### config.mk
export PLATFORM = asap7
export DESIGN_NAME = fifo_rd_packer_flat
export DESIGN_NICKNAME = d
export VERILOG_FILES = /design/src/rtl/fifo_rd_packer_if.sv /design/src/rtl/fifo_rd_packer.sv /design/src/flat_wrapper.sv
export SDC_FILE = /design/constraint.sdc
export NUM_CORES = 1
export LEC_CHECK = 0
export BUFFER_PORTS_ARGS = -buffer_cell BUFx2_ASAP7_75t_R
export CORE_ASPECT_RATIO = 0.7
export CORE_MARGIN = 2
export CORE_UTILIZATION = 48
export CORNER = BC
export DETAILED_ROUTE_END_ITERATION = 10
export HOLD_SLACK_MARGIN = 6.0
export PLACE_DENSITY = 0.71
export SYNTH_ARGS = -nofsm -noshare
export SYNTH_HDL_FRONTEND = slang
export SYNTH_SLANG_ARGS = --single-unit
### constraint.sdc
# times in ps, capacitances in fF
create_clock -name rClk -period 199 [get_ports rClk]
set_clock_uncertainty 15 [all_clocks]
set_input_delay 39.8 -clock rClk [delete_from_list [all_inputs] [get_ports rClk]]
set_output_delay 39.8 -clock rClk [all_outputs]
set_load 0.5 [all_outputs]
### src/rtl/fifo_rd_packer_if.sv
`default_nettype none
// ============================================================================
// Interface     : fifo_rd_packer_if
// Description   : Bundles the FIFO read port and the packed output stream of
//                 fifo_rd_packer.
//                 master : packer side (pops FIFO, drives the output stream)
//                 slave  : environment side (FIFO read port, downstream sink)
//                 Signals:
//                   fifoEmpty  FIFO empty flag
//                   fifoREn    FIFO pop strobe
//                   fifoRData  FIFO read data, valid the cycle after a pop
//                   outData    packed word, lane k = [k*DATA_WIDTH +: DATA_WIDTH]
//                   outValid   outData holds a word
//                   outReady   downstream accepts the word
//                   flush      (PACKER_FLUSH_EN only) emit a partial word
//                   outKeep    (PACKER_FLUSH_EN only) per-lane valid mask
// Config macro  : PACKER_FLUSH_EN adds flush/outKeep
// Revision      : 1.0 - initial release
// ============================================================================
interface fifo_rd_packer_if #(
  parameter int DATA_WIDTH = 4,
  parameter int PACK_RATIO = 4
);
  logic                           fifoEmpty;
  logic                           fifoREn;
  logic [DATA_WIDTH-1:0]          fifoRData;
  logic [DATA_WIDTH*PACK_RATIO-1:0] outData;
  logic                           outValid;
  logic                           outReady;
`ifdef PACKER_FLUSH_EN
  logic                           flush;
  logic [PACK_RATIO-1:0]          outKeep;
`endif

  modport master (
    input  fifoEmpty, fifoRData, outReady,
    output fifoREn, outData, outValid
`ifdef PACKER_FLUSH_EN
    , input flush, output outKeep
`endif
  );

  modport slave (
    output fifoEmpty, fifoRData, outReady,
    input  fifoREn, outData, outValid
`ifdef PACKER_FLUSH_EN
    , output flush, input outKeep
`endif
  );
endinterface
`default_nettype wire

### src/rtl/fifo_rd_packer.sv
`default_nettype none
// ============================================================================
// Module        : fifo_rd_packer
// Description   : Read-side consumer of the asynchronous FIFO. Pops narrow
//                 words and packs PACK_RATIO of them little-endian (first
//                 word in lane 0) into one wide word on a valid/ready stream.
// Ports         : rClk   read-domain clock
//                 rRstN  asynchronous active-low reset
//                 bus    fifo_rd_packer_if.master (FIFO read port + stream)
// Config macro  : PACKER_FLUSH_EN - adds flush input and outKeep lane mask;
//                 a flush emits the partially filled accumulator.
// Revision      : 1.0 - initial release
// ============================================================================
module fifo_rd_packer #(
  parameter int DATA_WIDTH = 4,
  parameter int PACK_RATIO = 4
) (
  input  logic                rClk,
  input  logic                rRstN,
  fifo_rd_packer_if.master    bus
);
  localparam int OUT_W = DATA_WIDTH * PACK_RATIO;
  localparam int CW    = $clog2(PACK_RATIO + 1);
  localparam logic [CW:0] FULL = (CW + 1)'(PACK_RATIO);

  logic [OUT_W-1:0] acc;
  logic [CW-1:0]    lane_cnt;
  logic             inflight;
  logic [OUT_W-1:0] out_data;
  logic             out_valid;
  logic             flush_pend;

  logic             full;
  logic             xfer;
  logic [CW:0]      eff;
  logic             pop;
  logic [CW-1:0]    wr_lane;
  logic             partial;
  logic [OUT_W-1:0] partial_data;

  always_comb begin
    full    = ({1'b0, lane_cnt} == FULL);
    xfer    = full && (!out_valid || bus.outReady);
    // Occupancy the accumulator will have after this edge, counting the word
    // already in flight; a pop is only issued if its data has a lane to land in.
    eff     = {1'b0, (xfer ? {CW{1'b0}} : lane_cnt)} + (CW + 1)'(inflight);
    pop     = rRstN && !bus.fifoEmpty && (eff < FULL) && !flush_pend;
    wr_lane = xfer ? {CW{1'b0}} : lane_cnt;
  end

`ifdef PACKER_FLUSH_EN
  logic [PACK_RATIO-1:0] keep_mask;
  logic                  flush_clear;
  logic                  out_keep;

  always_comb begin
    keep_mask    = '0;
    partial_data = '0;
    for (int k = 0; k < PACK_RATIO; k++) begin
      if ((CW + 1)'(k) < {1'b0, lane_cnt}) begin
        keep_mask[k] = 1'b1;
        partial_data[k*DATA_WIDTH +: DATA_WIDTH] = acc[k*DATA_WIDTH +: DATA_WIDTH];
      end
    end
    // A flush only acts once the last popped word has landed.
    partial     = flush_pend && !inflight && (lane_cnt != '0) && !full &&
                  (!out_valid || bus.outReady);
    flush_clear = flush_pend && !inflight && ((lane_cnt == '0) || partial);
  end

  logic [PACK_RATIO-1:0] keep_r;

  always_ff @(posedge rClk or negedge rRstN) begin
    if (!rRstN) begin
      flush_pend <= 1'b0;
      keep_r     <= '0;
    end else begin
      if (!flush_pend && bus.flush)
        flush_pend <= 1'b1;
      else if (flush_clear)
        flush_pend <= 1'b0;
      if (xfer)
        keep_r <= '1;
      else if (partial)
        keep_r <= keep_mask;
    end
  end

  assign out_keep    = 1'b0;
  assign bus.outKeep = keep_r;
`else
  assign flush_pend   = 1'b0;
  assign partial      = 1'b0;
  assign partial_data = '0;
`endif

  always_ff @(posedge rClk or negedge rRstN) begin
    if (!rRstN) begin
      acc       <= '0;
      lane_cnt  <= '0;
      inflight  <= 1'b0;
      out_data  <= '0;
      out_valid <= 1'b0;
    end else begin
      inflight <= pop;

      if (inflight) begin
        for (int k = 0; k < PACK_RATIO; k++) begin
          if (wr_lane == CW'(k))
            acc[k*DATA_WIDTH +: DATA_WIDTH] <= bus.fifoRData;
        end
      end

      // On xfer a word landing this cycle starts the next output word.
      if (xfer)
        lane_cnt <= CW'(inflight);
      else if (partial)
        lane_cnt <= '0;
      else if (inflight)
        lane_cnt <= lane_cnt + CW'(1);

      if (xfer) begin
        out_data  <= acc;
        out_valid <= 1'b1;
      end else if (partial) begin
        out_data  <= partial_data;
        out_valid <= 1'b1;
      end else if (out_valid && bus.outReady) begin
        out_valid <= 1'b0;
      end
    end
  end

  assign bus.fifoREn  = pop;
  assign bus.outData  = out_data;
  assign bus.outValid = out_valid;
endmodule
`default_nettype wire

### src/flat_wrapper.sv
// flat-port wrapper written by rule: the top's interface ports become plain ports
module fifo_rd_packer_flat 
#(
  parameter int DATA_WIDTH = 4,
  parameter int PACK_RATIO = 4
)
  (rClk, rRstN, bus_fifoEmpty, bus_fifoRData, bus_outReady, bus_fifoREn, bus_outData, bus_outValid);
  fifo_rd_packer_if #(.DATA_WIDTH(DATA_WIDTH), .PACK_RATIO(PACK_RATIO)) bus_i ();
  input  logic rClk;
  input  logic rRstN;
  input wire logic [$bits(bus_i.fifoEmpty)-1:0] bus_fifoEmpty;
  input wire logic [$bits(bus_i.fifoRData)-1:0] bus_fifoRData;
  input wire logic [$bits(bus_i.outReady)-1:0] bus_outReady;
  output wire logic [$bits(bus_i.fifoREn)-1:0] bus_fifoREn;
  output wire logic [$bits(bus_i.outData)-1:0] bus_outData;
  output wire logic [$bits(bus_i.outValid)-1:0] bus_outValid;
  assign bus_i.fifoEmpty = bus_fifoEmpty;
  assign bus_i.fifoRData = bus_fifoRData;
  assign bus_i.outReady = bus_outReady;
  assign bus_fifoREn = bus_i.fifoREn;
  assign bus_outData = bus_i.outData;
  assign bus_outValid = bus_i.outValid;
  fifo_rd_packer #(.DATA_WIDTH(DATA_WIDTH), .PACK_RATIO(PACK_RATIO)) u_core (.rClk(rClk), .rRstN(rRstN), .bus(bus_i));
endmodule
== Yosys cells after proc, flatten, opt, wreduce, memory -nomap -nowiden ==
Index checks and enable logic that the tools add are counted.
Operators by class
  multiplexer cells: 6
  $lt $le $gt $ge: 1
  reduce and logical (&&, ||, !) cells: 14
  equality and inequality tests: 4
  add/subtract/negate cells: 2
Operators by type and width (number)
  16-bit 2-to-1 mux: 1
  3-bit 2-to-1 mux: 3
  2-bit AND reduction: 4
  3-bit by 2-bit == test with 1-bit output (second input constant): 2
  3-bit by 1-bit adder with 4-bit output: 1
  1-bit logical AND: 4
  4-bit by 3-bit < comparator with 1-bit output (second input constant): 1
  2-bit nonzero test: 2
  3-bit by 1-bit adder with 3-bit output (second input constant): 1
  3-bit by 1-bit == test with 1-bit output (second input constant): 1
  3-bit == test (second input constant): 1
  3-bit zero test: 1
  1-bit zero test: 2
  1-bit 2-to-1 mux: 2
  1-bit logical OR: 1
Storage, ports and cells
  logic and storage cells: 35
  bits in registers: 37
  output and inout bits: 18

== Longest topological paths before layout ==
Gate-level depths: netlist of run 1.
  depth after elaboration: 7
  depth in mapped cells: 5

== Worst setup path before layout of run 1 ==
OpenSTA, ideal clock, no wires.
  path type: register -> output
  start: register u_core.out_valid, in the netlist u_core.bus.outValid
  end: output bus_fifoREn
  cell stages (with the launch flop): 6
  data arrival time: 128.8 ps
  path slack: 15.4 ps
  required time: 144.2 ps
  cell sequence: DFFASRHQNx1 -> OR2x2 -> BUFx6f -> NAND3x2 -> BUFx12f -> AOI21x1
On the way
  word-level cells in the longest chain between the ends: 7
RTL lines
  start: declaration: RTL line fifo_rd_packer.sv:30  | logic out_valid;
  start signal: assignment: RTL line fifo_rd_packer.sv:103  | out_valid <= 1'b0;
  start signal: assignment: RTL line fifo_rd_packer.sv:124  | out_valid <= 1'b1;
  start signal: assignment: RTL line fifo_rd_packer.sv:127  | out_valid <= 1'b1;
  1-bit zero test: RTL line fifo_rd_packer.sv:43  | xfer = full && (!out_valid || bus.outReady);
  1-bit logical OR: RTL line fifo_rd_packer.sv:43
  1-bit logical AND: RTL line fifo_rd_packer.sv:43
  3-bit 2-to-1 mux: RTL line fifo_rd_packer.sv:46  | eff = {1'b0, (xfer ? {CW{1'b0}} : lane_cnt)} + (CW + 1)'(inflight);
  3-bit by 1-bit adder with 4-bit output: RTL line fifo_rd_packer.sv:46
  4-bit by 3-bit < comparator with 1-bit output: RTL line fifo_rd_packer.sv:47  | pop = rRstN && !bus.fifoEmpty && (eff < FULL) && !flush_pend;
  1-bit logical AND: RTL line fifo_rd_packer.sv:47
  end: declaration: RTL line flat_wrapper.sv:14  | output wire logic [$bits(bus_i.fifoREn)-1:0] bus_fifoREn;
Every way passes these cells.

== Worst setup path after layout of run 1 ==
  start: register u_core.lane_cnt[1]
  end: output bus_fifoREn
On the way
  word-level cells in the longest chain between the ends: 6
RTL lines
  start: declaration: RTL line fifo_rd_packer.sv:27  | logic [CW-1:0] lane_cnt;
  start signal: assignment: RTL line fifo_rd_packer.sv:116  | lane_cnt <= CW'(inflight);
  start signal: assignment: RTL line fifo_rd_packer.sv:120  | lane_cnt <= lane_cnt + CW'(1);
  3-bit == test: RTL line fifo_rd_packer.sv:42  | full = ({1'b0, lane_cnt} == FULL);
  1-bit logical AND: RTL line fifo_rd_packer.sv:43
  3-bit 2-to-1 mux *: RTL line fifo_rd_packer.sv:46
  3-bit by 1-bit adder with 4-bit output *: RTL line fifo_rd_packer.sv:46
  4-bit by 3-bit < comparator with 1-bit output *: RTL line fifo_rd_packer.sv:47
  1-bit logical AND *: RTL line fifo_rd_packer.sv:47
Mark *: on every way between the ends. The rest lies on a longest branch, timed or not.

==> results.ini, run 1 <==
[clocking]
ctsRootBufferMaster = BUFx2
clk_latency_ps = 39
cts.clk_slew.worst_paths_ps = 26
clockBufferDepth = 2
cts_max_level = 2
cts_made_buffers = 5
tritoncts = built
clock-sinks = 37

[worst_setup_path]
reg2reg_slack_ps = 18
slowest_delay_ps = 53
crit_chain = NOR3x1 -> OR3x1 -> AOI21x1 -> BUFx3
worstSetupPathType = reg -> out
worstSetupEndpointType = output pin
critical_path_buf_inv_count = 1
crit_cells = 4
crit_path_start = u_core.lane_cnt[1]
crit-reg2reg-capture = u_core.acc[10]
reg2reg_from = u_core.lane_cnt[1]
crit_slowest_cell = DFFASRHQNx1
worstPathRequired_ps = 144
cp-start-kind = register
crit_family = flip-flops
path_max_fanout = 3
rr_worst_depth = 5
crit_arrival_ps = 159

[pwr]
p_leak_nw = 14.1
pwr-share-clk_pct = 12.7
internal_power_w = 0.000802
seqPwrFrac_pct = 46.3
cellPowerDensity_mw_per_mm2 = 40000
p_switching_w = 0.000455
finalPower_w = 0.00126
p_comb_share_pct = 41.0
p_sw_share_pct = 36.2
ir_drop_v = 0.0121

[finish]
fin_cells = 286
nFillCells = 304
syn_to_final_growth_pct = 20.2
nets = 249
layout-drive-gt1-share_pct = 28.5
num_antenna_cells = 0

[yosys]
syn-cell-area_sq_um = 26.1
synthTopCellsByArea = DFFASRHQNx1 54%, AND4x1 8.6%, AOI21x1 7.6%
synth_cell_types = 30
syn_area_per_cell_sq_um = 0.155
yosysTopAreaCell = DFFASRHQNx1
ys_seq_area_share_pct = 53.7
synth_most_common_cell = INVx1
synthDominantCellAreaShare_pct = 53.7
ys_top_cells_by_count = 38 x INVx1, 37 x DFFASRHQNx1, 22 x AND4x1
syn_inst = 169
ys_ff_latch = 37
ys_async_sr_fraction_pct = 100
synth_warnings = 1
synth-main-ff-cell = DFFASRHQNx1

[detailed_routing]
first_iter_violations = 49
routed_wl_um = 455
wl_per_cell_um = 1.59
ant_nets = 0
drt_first_pass_iters = 3
vias_per_cell = 6.00
via_count = 1715
drc = 0

[global_route]
grt_pass1_vias = 1606
grt.busiest_layer = M2
m4_usage_pct = 2.34
grt_pass1_wl_um = 752
grt_max_degree = 38
use_m2_pct = 9.96
grt.m3_usage_pct = 8.04
track_usage_pct = 4.48
grt_remaining_overflow = 0

[status]
status = finished, violations left
failed_checks = setup timing

[placement]
place_inst = 273
place_congestion = 0.517
dp_hpwl_um = 340
port_buffers = 25
place_ws_ps = 21.7

[worst_hold_path]
holdCritPathClass = in -> reg
hold_end = u_core.acc[15]
hold_depth = 3
hp-start = bus_fifoRData[3]

[floorplan]
die_h_um = 10.2
dieArea_sq_um = 130
start_util_pct = 50.3
dieWidth_um = 12.8
row_count = 22
num_io_pins = 26
core-area_sq_um = 52.0

[sta]
rsz0062_at_grt = true
worst_slew_pin_slew_ps = 88.4
fin_setup_tns_ps = -14.4
fmax_ghz = 4.69
hold_viol = 0
relSlewSlack_pct = 72.4
setup_ws_ps = -14.4
fin_crit_sh_pct = 107
fin_crit_ps = 213
setup_viol = 1
drv_slew = 0

[job]
maxCapViolCount = 0

## how the worst max path moves through the flow
stage | to | slack (ps)
5_1_grt | bus_fifoREn | -23
3_3_place_gp | bus_fifoREn | 23
2_1_floorplan | bus_fifoREn | 15
4_1_cts | bus_fifoREn | -17
6_report | bus_fifoREn | -14
3_5_place_dp | bus_fifoREn | 22
## routing by layer
| layer | vias up | routed length (um) |
|---|---|---|
| M1 | 675 | - |
| M2 | 906 | 172 |
| M3 | 110 | 203 |
| M4 | 24 | 59 |
| M5 | 0 | 20 |
| M6 | 0 | 0 |
| M7 | - | 0 |
## timing repair
action / in CTS / in global routing
hold buffers: 1 / 1
cloned: 0 / 0
resized for setup: 1 / 0
hold endpoints to repair: 1 / 1
setup buffers: 3 / 0
pin swaps: 2 / 2
setup endpoints to repair: 1 / 1
## layout by cell type (no fill, tap or decap), drive strengths merged, types with 2 or more instances in the layout
cell type and count:
OA21 9, AO21 8, AND4 22, OR5 8
TIEHI 37, DFFASRHQN 37, INV 41, AND3 4
NAND3 2, OR3 2, AOI21 17, BUF 46
AND2 2
## metrics by stage
| step | area (sq um) | hold slack (ps) | util [%] |
|---|---|---|---|
| 3_3_place_gp | 30.3 | 24.1 | 58.3 |
| 2_1_floorplan | 27.7 | 7.90 | - |
| 5_1_grt | 31.4 | 6.36 | 60.5 |
| 6_report | 31.4 | 8.70 | 60.5 |
| 3_5_place_dp | 30.3 | 24.5 | 58.3 |
| 4_1_cts | 31.3 | 8.29 | 60.3 |
## area by class of cell
cell class	instances	area, sq um	area share (%)
flip-flops and latches	37	14.0	44.6
multi-input cells	81	8.92	28.4
repair buffers	40	3.12	9.93
inverters	39	1.75	5.57
tie cells	37	1.62	5.15
well taps	44	1.28	4.08
clock buffers	6	0.539	1.72
clock inverters	2	0.160	0.510
## cell families (layout without fill, tap and decap cells)
group	Yosys count	in the layout	synth area share, %
AND/OR/NAND/NOR	44	44	18.5
other	1	37	0.167
XOR/XNOR	2	2	1.23
AO/OA/AOI/OAI	35	35	14.4
buffers and inverters	50	87	12.0
flip-flops	37	37	53.7
## sequential cells by signal (all words and copies together), names as in the netlist
| register | cells |
|---|---|
| u_core.lane_cnt | 3 |
| u_core.acc | 16 |
| u_core.bus.outValid | 1 |
| u_core.bus.outData | 16 |
| u_core.inflight | 1 |
## power groups by stage
stage          Combinational, W  Clock, W  Sequential (W)
2_1_floorplan          0.000434         0        0.000574
3_3_place_gp           0.000502         0        0.000592
3_5_place_dp           0.000506         0        0.000596
4_1_cts                0.000520  0.000161        0.000584
5_1_grt                0.000547  0.000170        0.000592
6_report               0.000515  0.000160        0.000582
## worst register-to-register path, stage by stage, from the launching register on
cell and delay (ps):
DFFASRHQNx1 54, BUFx3 20, BUFx3 16, INVx1 14, AND4x1 31, OA21x2 19
(Power assumes the default switching activity.)
==> run 2, diff against run 1 <==
- CTS_CLUSTER_DIAMETER: unset -> 10
- SETUP_SLACK_MARGIN: unset -> 40.0
- SKIP_LAST_GASP: unset -> 1
==> run 2 against run 1 <==
The flow finishes with violations (hold timing, setup timing). Clock power shrank 6%. Sequential power down 0.9%. Core utilization grew 7.9 points. Worst hold slack worse by 9.4 ps. Via count increased by 10%. Die area unchanged. Worst setup slack worse by 6.9 ps. Cell count up 9.4%. Highest routed layer unchanged. Register-to-register slack better by 2 ps.
==> results.ini, run 2 (synthesized netlist as in run 1, its figures left out) <==
[status]
status = finished, violations left
failed_checks = hold timing, setup timing

[worst_setup_path]
critical_path_buf_inv_count = 1  ; unchanged
crit_chain = NOR3x2 -> OR3x1 -> AOI21x1 -> BUFx3
crit_slowest_cell = DFFASRHQNx1
slowest_delay_ps = 62  ; +9 ps
rr_worst_depth = 5  ; unchanged
crit_arrival_ps = 165  ; +7 ps
crit_cells = 4  ; unchanged
cp-start-kind = register
worstSetupEndpointType = output pin
worstPathRequired_ps = 144  ; about the same
crit_family = flip-flops
worstSetupPathType = reg -> out
path_max_fanout = 4  ; +1

[clocking]
clock-sinks = 37  ; unchanged
cts.clk_slew.worst_paths_ps = 28  ; +2 ps
cts_max_level = 2  ; unchanged
cts_made_buffers = 5  ; unchanged
tritoncts = built
ctsRootBufferMaster = BUFx2
clockBufferDepth = 2  ; unchanged
clk_latency_ps = 39  ; about the same

[detailed_routing]
ant_nets = 0  ; unchanged
routed_wl_um = 517  ; +14%
drt_first_pass_iters = 2  ; -1
vias_per_cell = 6.03  ; +0.54%
drc = 0  ; unchanged
wl_per_cell_um = 1.65  ; +3.8%
first_iter_violations = 55  ; +12%
via_count = 1887  ; +10%

[floorplan]
core-area_sq_um = 52.0  ; unchanged
num_io_pins = 26  ; unchanged
dieArea_sq_um = 130  ; unchanged
dieWidth_um = 12.8  ; unchanged
row_count = 22  ; unchanged
start_util_pct = 50.3  ; unchanged
die_h_um = 10.2  ; unchanged

[placement]
dp_hpwl_um = 335  ; -1.3%
port_buffers = 25  ; unchanged
place_ws_ps = 17.6  ; -4.05 ps
place_inst = 273  ; unchanged
place_congestion = 0.526  ; +1.6%

[global_route]
grt_pass1_vias = 1688  ; +5.1%
grt_pass1_wl_um = 796  ; +5.9%
grt_max_degree = 38  ; unchanged
track_usage_pct = 4.67  ; +0.19 points
grt_remaining_overflow = 0  ; unchanged

[sta]
fin_hold_ws_ps = -0.664  ; -9.37 ps
worst_slew_pin_slew_ps = 101  ; +12.6 ps
fin_crit_sh_pct = 111  ; +3.5 points
fmax_ghz = 4.54  ; -3.1%
relSlewSlack_pct = 68.4  ; -4.0 points
rsz0062_at_grt = true
drv_slew = 0  ; unchanged
setup_ws_ps = -21.3  ; -6.92 ps
hold_viol = 1  ; +1
setup_viol = 1  ; unchanged
fin_crit_ps = 220  ; +6.92 ps

[pwr]
p_leak_nw = 19.4  ; +38%
cellPowerDensity_mw_per_mm2 = 41500  ; +3.8%
ir_drop_v = 0.0150  ; +24%

[finish]
mostFrequentLayoutCells = 46 x BUFx3, 37 x DFFASRHQNx1, 37 x TIEHIx1, 35 x INVx1, 20 x AND4x1
fin_util_pct = 68.4  ; +7.9 points
fin_cells = 313  ; +9.4%
layout-drive-gt1-share_pct = 38.7  ; +10 points
syn_to_final_growth_pct = 35.9
num_antenna_cells = 0  ; unchanged
final_common_cell = BUFx3
nets = 276  ; +11%

[worst_hold_path]
holdCritPathClass = in -> async

[job]
maxCapViolCount = 0  ; unchanged

## run 2: cell count changes in the layout (fill, tap and decap cells not counted), sizes merged
cell	delta
INV	+1
BUF	+26
## run 2: path summary, 6_finish.rpt
path | from | end | slack [ps]
worst max-delay path | u_core.lane_cnt[1] | bus_fifoREn | -21
worst min-delay path | rRstN | u_core.bus.outData[15] | -0.7
worst max register to register | u_core.lane_cnt[1] | u_core.acc[11] | 20
worst min register to register | u_core.bus.outData[6] | u_core.bus.outData[6] | 34
max in group asynchronous | rRstN | u_core.inflight | 135
min in group rClk | bus_fifoRData[3] | u_core.acc[15] | 9
## run 2: area by class of cell
| type | count | area [sq um] |
|---|---|---|
| fillers | 278 | 16.4 |
| repair buffers | 67 | 6.82 |
| flip-flops and latches | 37 | 14.0 |
| well taps | 44 | 1.28 |
| clock inverters | 3 | 0.262 |
| inverters | 39 | 1.82 |
| clock buffers | 5 | 0.365 |
| multi-input cells | 81 | 9.33 |
| tie cells | 37 | 1.62 |
## run 2: what timing repair did
item / 4_1_cts / 5_1_grt
pin swaps: 7 / 26
setup buffers: 22 / 8
endpoints found under the setup margin: 52 / 51
hold buffers: 2 / 0
endpoints found under the hold margin: 2 / 0
resized for setup: 27 / 18
## run 2: power by group
group          total, W  switching, W  internal, W
logic          0.000749      0.000322     0.000427
clock network  0.000150      0.000105    0.0000448
registers      0.000577     0.0000945     0.000483
## run 2: routing by layer
layer / global-route usage [%] / up-vias / wire [um]
M7: 0 / - / 0
M5: 1.04 / 0 / 15
M1: - / 728 / -
M2: 10.9 / 1030 / 194
M3: 8.59 / 109 / 248
M6: 0 / 0 / 0
M4: 2.22 / 20 / 59
## run 2: metrics by stage
step                area (sq um)  TNS (ps)  power (W)  hold WS (ps)
global route                35.5     -26.9    0.00153          6.66
detailed placement          30.5         0    0.00111          24.5
global placement            30.5         0    0.00111          24.2
finish                      35.5     -21.3    0.00148        -0.664
CTS                         33.7     -20.9    0.00141          7.97
floorplan                   27.8         0    0.00101          7.90
==> run 3, diff against run 2 <==
- SKIP_LAST_GASP: 1 -> unset
==> run 3 against run 2 <==
The run still ends with hold timing, setup timing unresolved. Combinational power about the same. Power down 0.16%. Flip-flop and latch count did not move. Die area unchanged. First-iteration DRC count increased by 29%. Worst hold slack worse by 0.19 ps. Cell count fell by 0.32%. Count of clock-buffer cells in the layout unchanged. Design area fell by 0.16%. Critical path type unchanged. Largest power group unchanged.
==> results.ini, run 3 (synthesized netlist as in run 1, its figures left out) <==
[finish]
fin_util_pct = 68.3  ; -0.11 points
fin_cells = 312  ; -0.32%
mostFrequentLayoutCells = 46 x BUFx3, 37 x DFFASRHQNx1, 37 x TIEHIx1, 35 x INVx1, 20 x AND4x1
nFillCells = 275  ; -1.1%
final_common_cell = BUFx3
syn_to_final_growth_pct = 35.7
layout-drive-gt1-share_pct = 38.4  ; -0.23 points
multi_input_area_sq_um = 9.33  ; unchanged
nets = 275  ; -0.36%
num_antenna_cells = 0  ; unchanged
final_area_sq_um = 35.5  ; -0.16%
seq_area_sq_um = 14.0  ; unchanged

[detailed_routing]
wl_per_cell_um = 1.63  ; -1.6%
wirelength_m2_um = 189  ; -2.6%
m4WireLength_um = 62  ; +5.1%
vias_per_cell = 5.91  ; -2.0%
wl_m3_um = 242  ; -2.4%
via_count = 1843  ; -2.3%
drt_first_pass_iters = 2  ; unchanged
first_iter_violations = 71  ; +29%
drc = 0  ; unchanged
routed_wl_um = 507  ; -1.9%
ant_nets = 0  ; unchanged

[worst_setup_path]
cp-start-kind = register
reg2reg_slack_ps = 21  ; about the same
worstSetupPathType = reg -> out
worstSetupEndpointType = output pin
worstPathRequired_ps = 144  ; about the same
crit_arrival_ps = 163  ; -2 ps
path_max_fanout = 4  ; unchanged

[pwr]
internal_power_w = 0.000955  ; about the same
p_sw_share_pct = 35.2  ; -0.13 points
cellPowerDensity_mw_per_mm2 = 41500  ; about the same
finalPower_w = 0.00147  ; -0.16%
seqPwrFrac_pct = 39.1  ; about the same
pwr-share-clk_pct = 10.1  ; about the same
p_comb_share_pct = 50.8  ; about the same
p_switching_w = 0.000518  ; -0.52%
p_leak_nw = 19.3  ; -0.45%
ir_drop_v = 0.0151  ; +0.41%

[clocking]
ctsRootBufferMaster = BUFx2
cts_max_level = 2  ; unchanged
clock-sinks = 37  ; unchanged
cts.clk_slew.worst_paths_ps = 28  ; about the same
clockBufferDepth = 2  ; unchanged
cts_made_buffers = 5  ; unchanged
clk_latency_ps = 39  ; about the same
tritoncts = built

[global_route]
grt_max_degree = 38  ; unchanged
track_usage_pct = 4.70  ; +0.038 points
grt_remaining_overflow = 0  ; unchanged
grt_pass1_wl_um = 803  ; +0.88%
grt_pass1_vias = 1692  ; +0.24%

[floorplan]
dieArea_sq_um = 130  ; unchanged
die_h_um = 10.2  ; unchanged
dieWidth_um = 12.8  ; unchanged
num_io_pins = 26  ; unchanged
row_count = 22  ; unchanged
core-area_sq_um = 52.0  ; unchanged
start_util_pct = 50.3  ; unchanged

[placement]
place_congestion = 0.526  ; unchanged
place_ws_ps = 17.6  ; unchanged
dp_hpwl_um = 335  ; unchanged
place_area_sq_um = 30.5  ; unchanged
port_buffers = 25  ; unchanged
place_inst = 273  ; unchanged

[sta]
fin_crit_sh_pct = 110  ; -1.1 points
fin_hold_ws_ps = -0.856  ; -0.192 ps
fin_crit_ps = 218  ; -2.28 ps
rsz0062_at_grt = true
setup_viol = 1  ; unchanged
worst_slew_pin_slew_ps = 101  ; -0.423 ps
hold_viol = 1  ; unchanged
fmax_ghz = 4.59  ; +1.0%
relSlewSlack_pct = 68.5  ; +0.13 points
setup_ws_ps = -19.0  ; +2.28 ps
drv_slew = 0  ; unchanged

[status]
failed_checks = hold timing, setup timing
status = finished, violations left

[job]
maxCapViolCount = 0  ; unchanged

[worst_hold_path]
holdCritPathClass = in -> async

## run 3: cell types whose count changed in the layout (fill, tap and decap cells not counted), sizes merged
cell,change
BUF,-1
## run 3: routing by layer
metal	part of all wire [%]	vias up	global-route usage (%)
M7	0	-	0
M6	0	0	0
M5	2.8	0	1.04
M4	12	16	2.22
M3	48	113	8.78
M2	37	989	10.9
M1	-	725	-
## run 3: critical path: stages, from the launching register on
cell	delay, ps
DFFASRHQNx1	62
NOR3x2	13
OR3x1	23
AOI21x1	11
BUFx3	14
## run 3: timing repair
| item | 4_1_cts | 5_1_grt |
|---|---|---|
| pin swaps | 11 | 21 |
| endpoints found under the setup margin | 52 | 51 |
| hold buffers | 2 | 0 |
| gates resized for setup | 32 | 15 |
| endpoints found under the hold margin | 2 | 0 |
| setup buffers | 22 | 7 |
## run 3: final cells by class
| cell class | instances | area share, % |
|---|---|---|
| inverter | 39 | 5.18 |
| sequential | 37 | 39.5 |
| tap | 44 | 3.62 |
| clock inverter | 3 | 0.740 |
| multi-input combinational | 81 | 26.3 |
| clock buffer | 5 | 1.03 |
| tie | 37 | 4.56 |
| timing repair buffer | 66 | 19.0 |
## run 3: final timing paths
kind                            depth (start not counted)                   from                endpoint
worst max register to register                          5     u_core.lane_cnt[1]          u_core.acc[11]
worst min-delay path                                    2                  rRstN  u_core.bus.outData[15]
worst max-delay path                                    4     u_core.lane_cnt[1]             bus_fifoREn
worst min register to register                          2  u_core.bus.outData[6]   u_core.bus.outData[6]
max in group asynchronous                               2                  rRstN  u_core.bus.outData[13]
min in group rClk                                       3       bus_fifoRData[3]          u_core.acc[15]
## run 3: per-stage QoR
step | TNS [ps] | hold WS, ps
detailed placement | 0 | 24.5
floorplan | 0 | 7.90
global placement | 0 | 24.2
CTS | -20.9 | 7.97
finish | -19.0 | -0.856
global route | -25.7 | 7.01
## run 3: power by group through the flow
stage	clock network (W)	registers, W	logic, W
final	0.000149	0.000576	0.000748
after global routing	0.000159	0.000585	0.000783
after CTS	0.000150	0.000575	0.000694
after detailed placement	0	0.000604	0.000508
after global placement	0	0.000600	0.000506
after floorplan	0	0.000575	0.000439
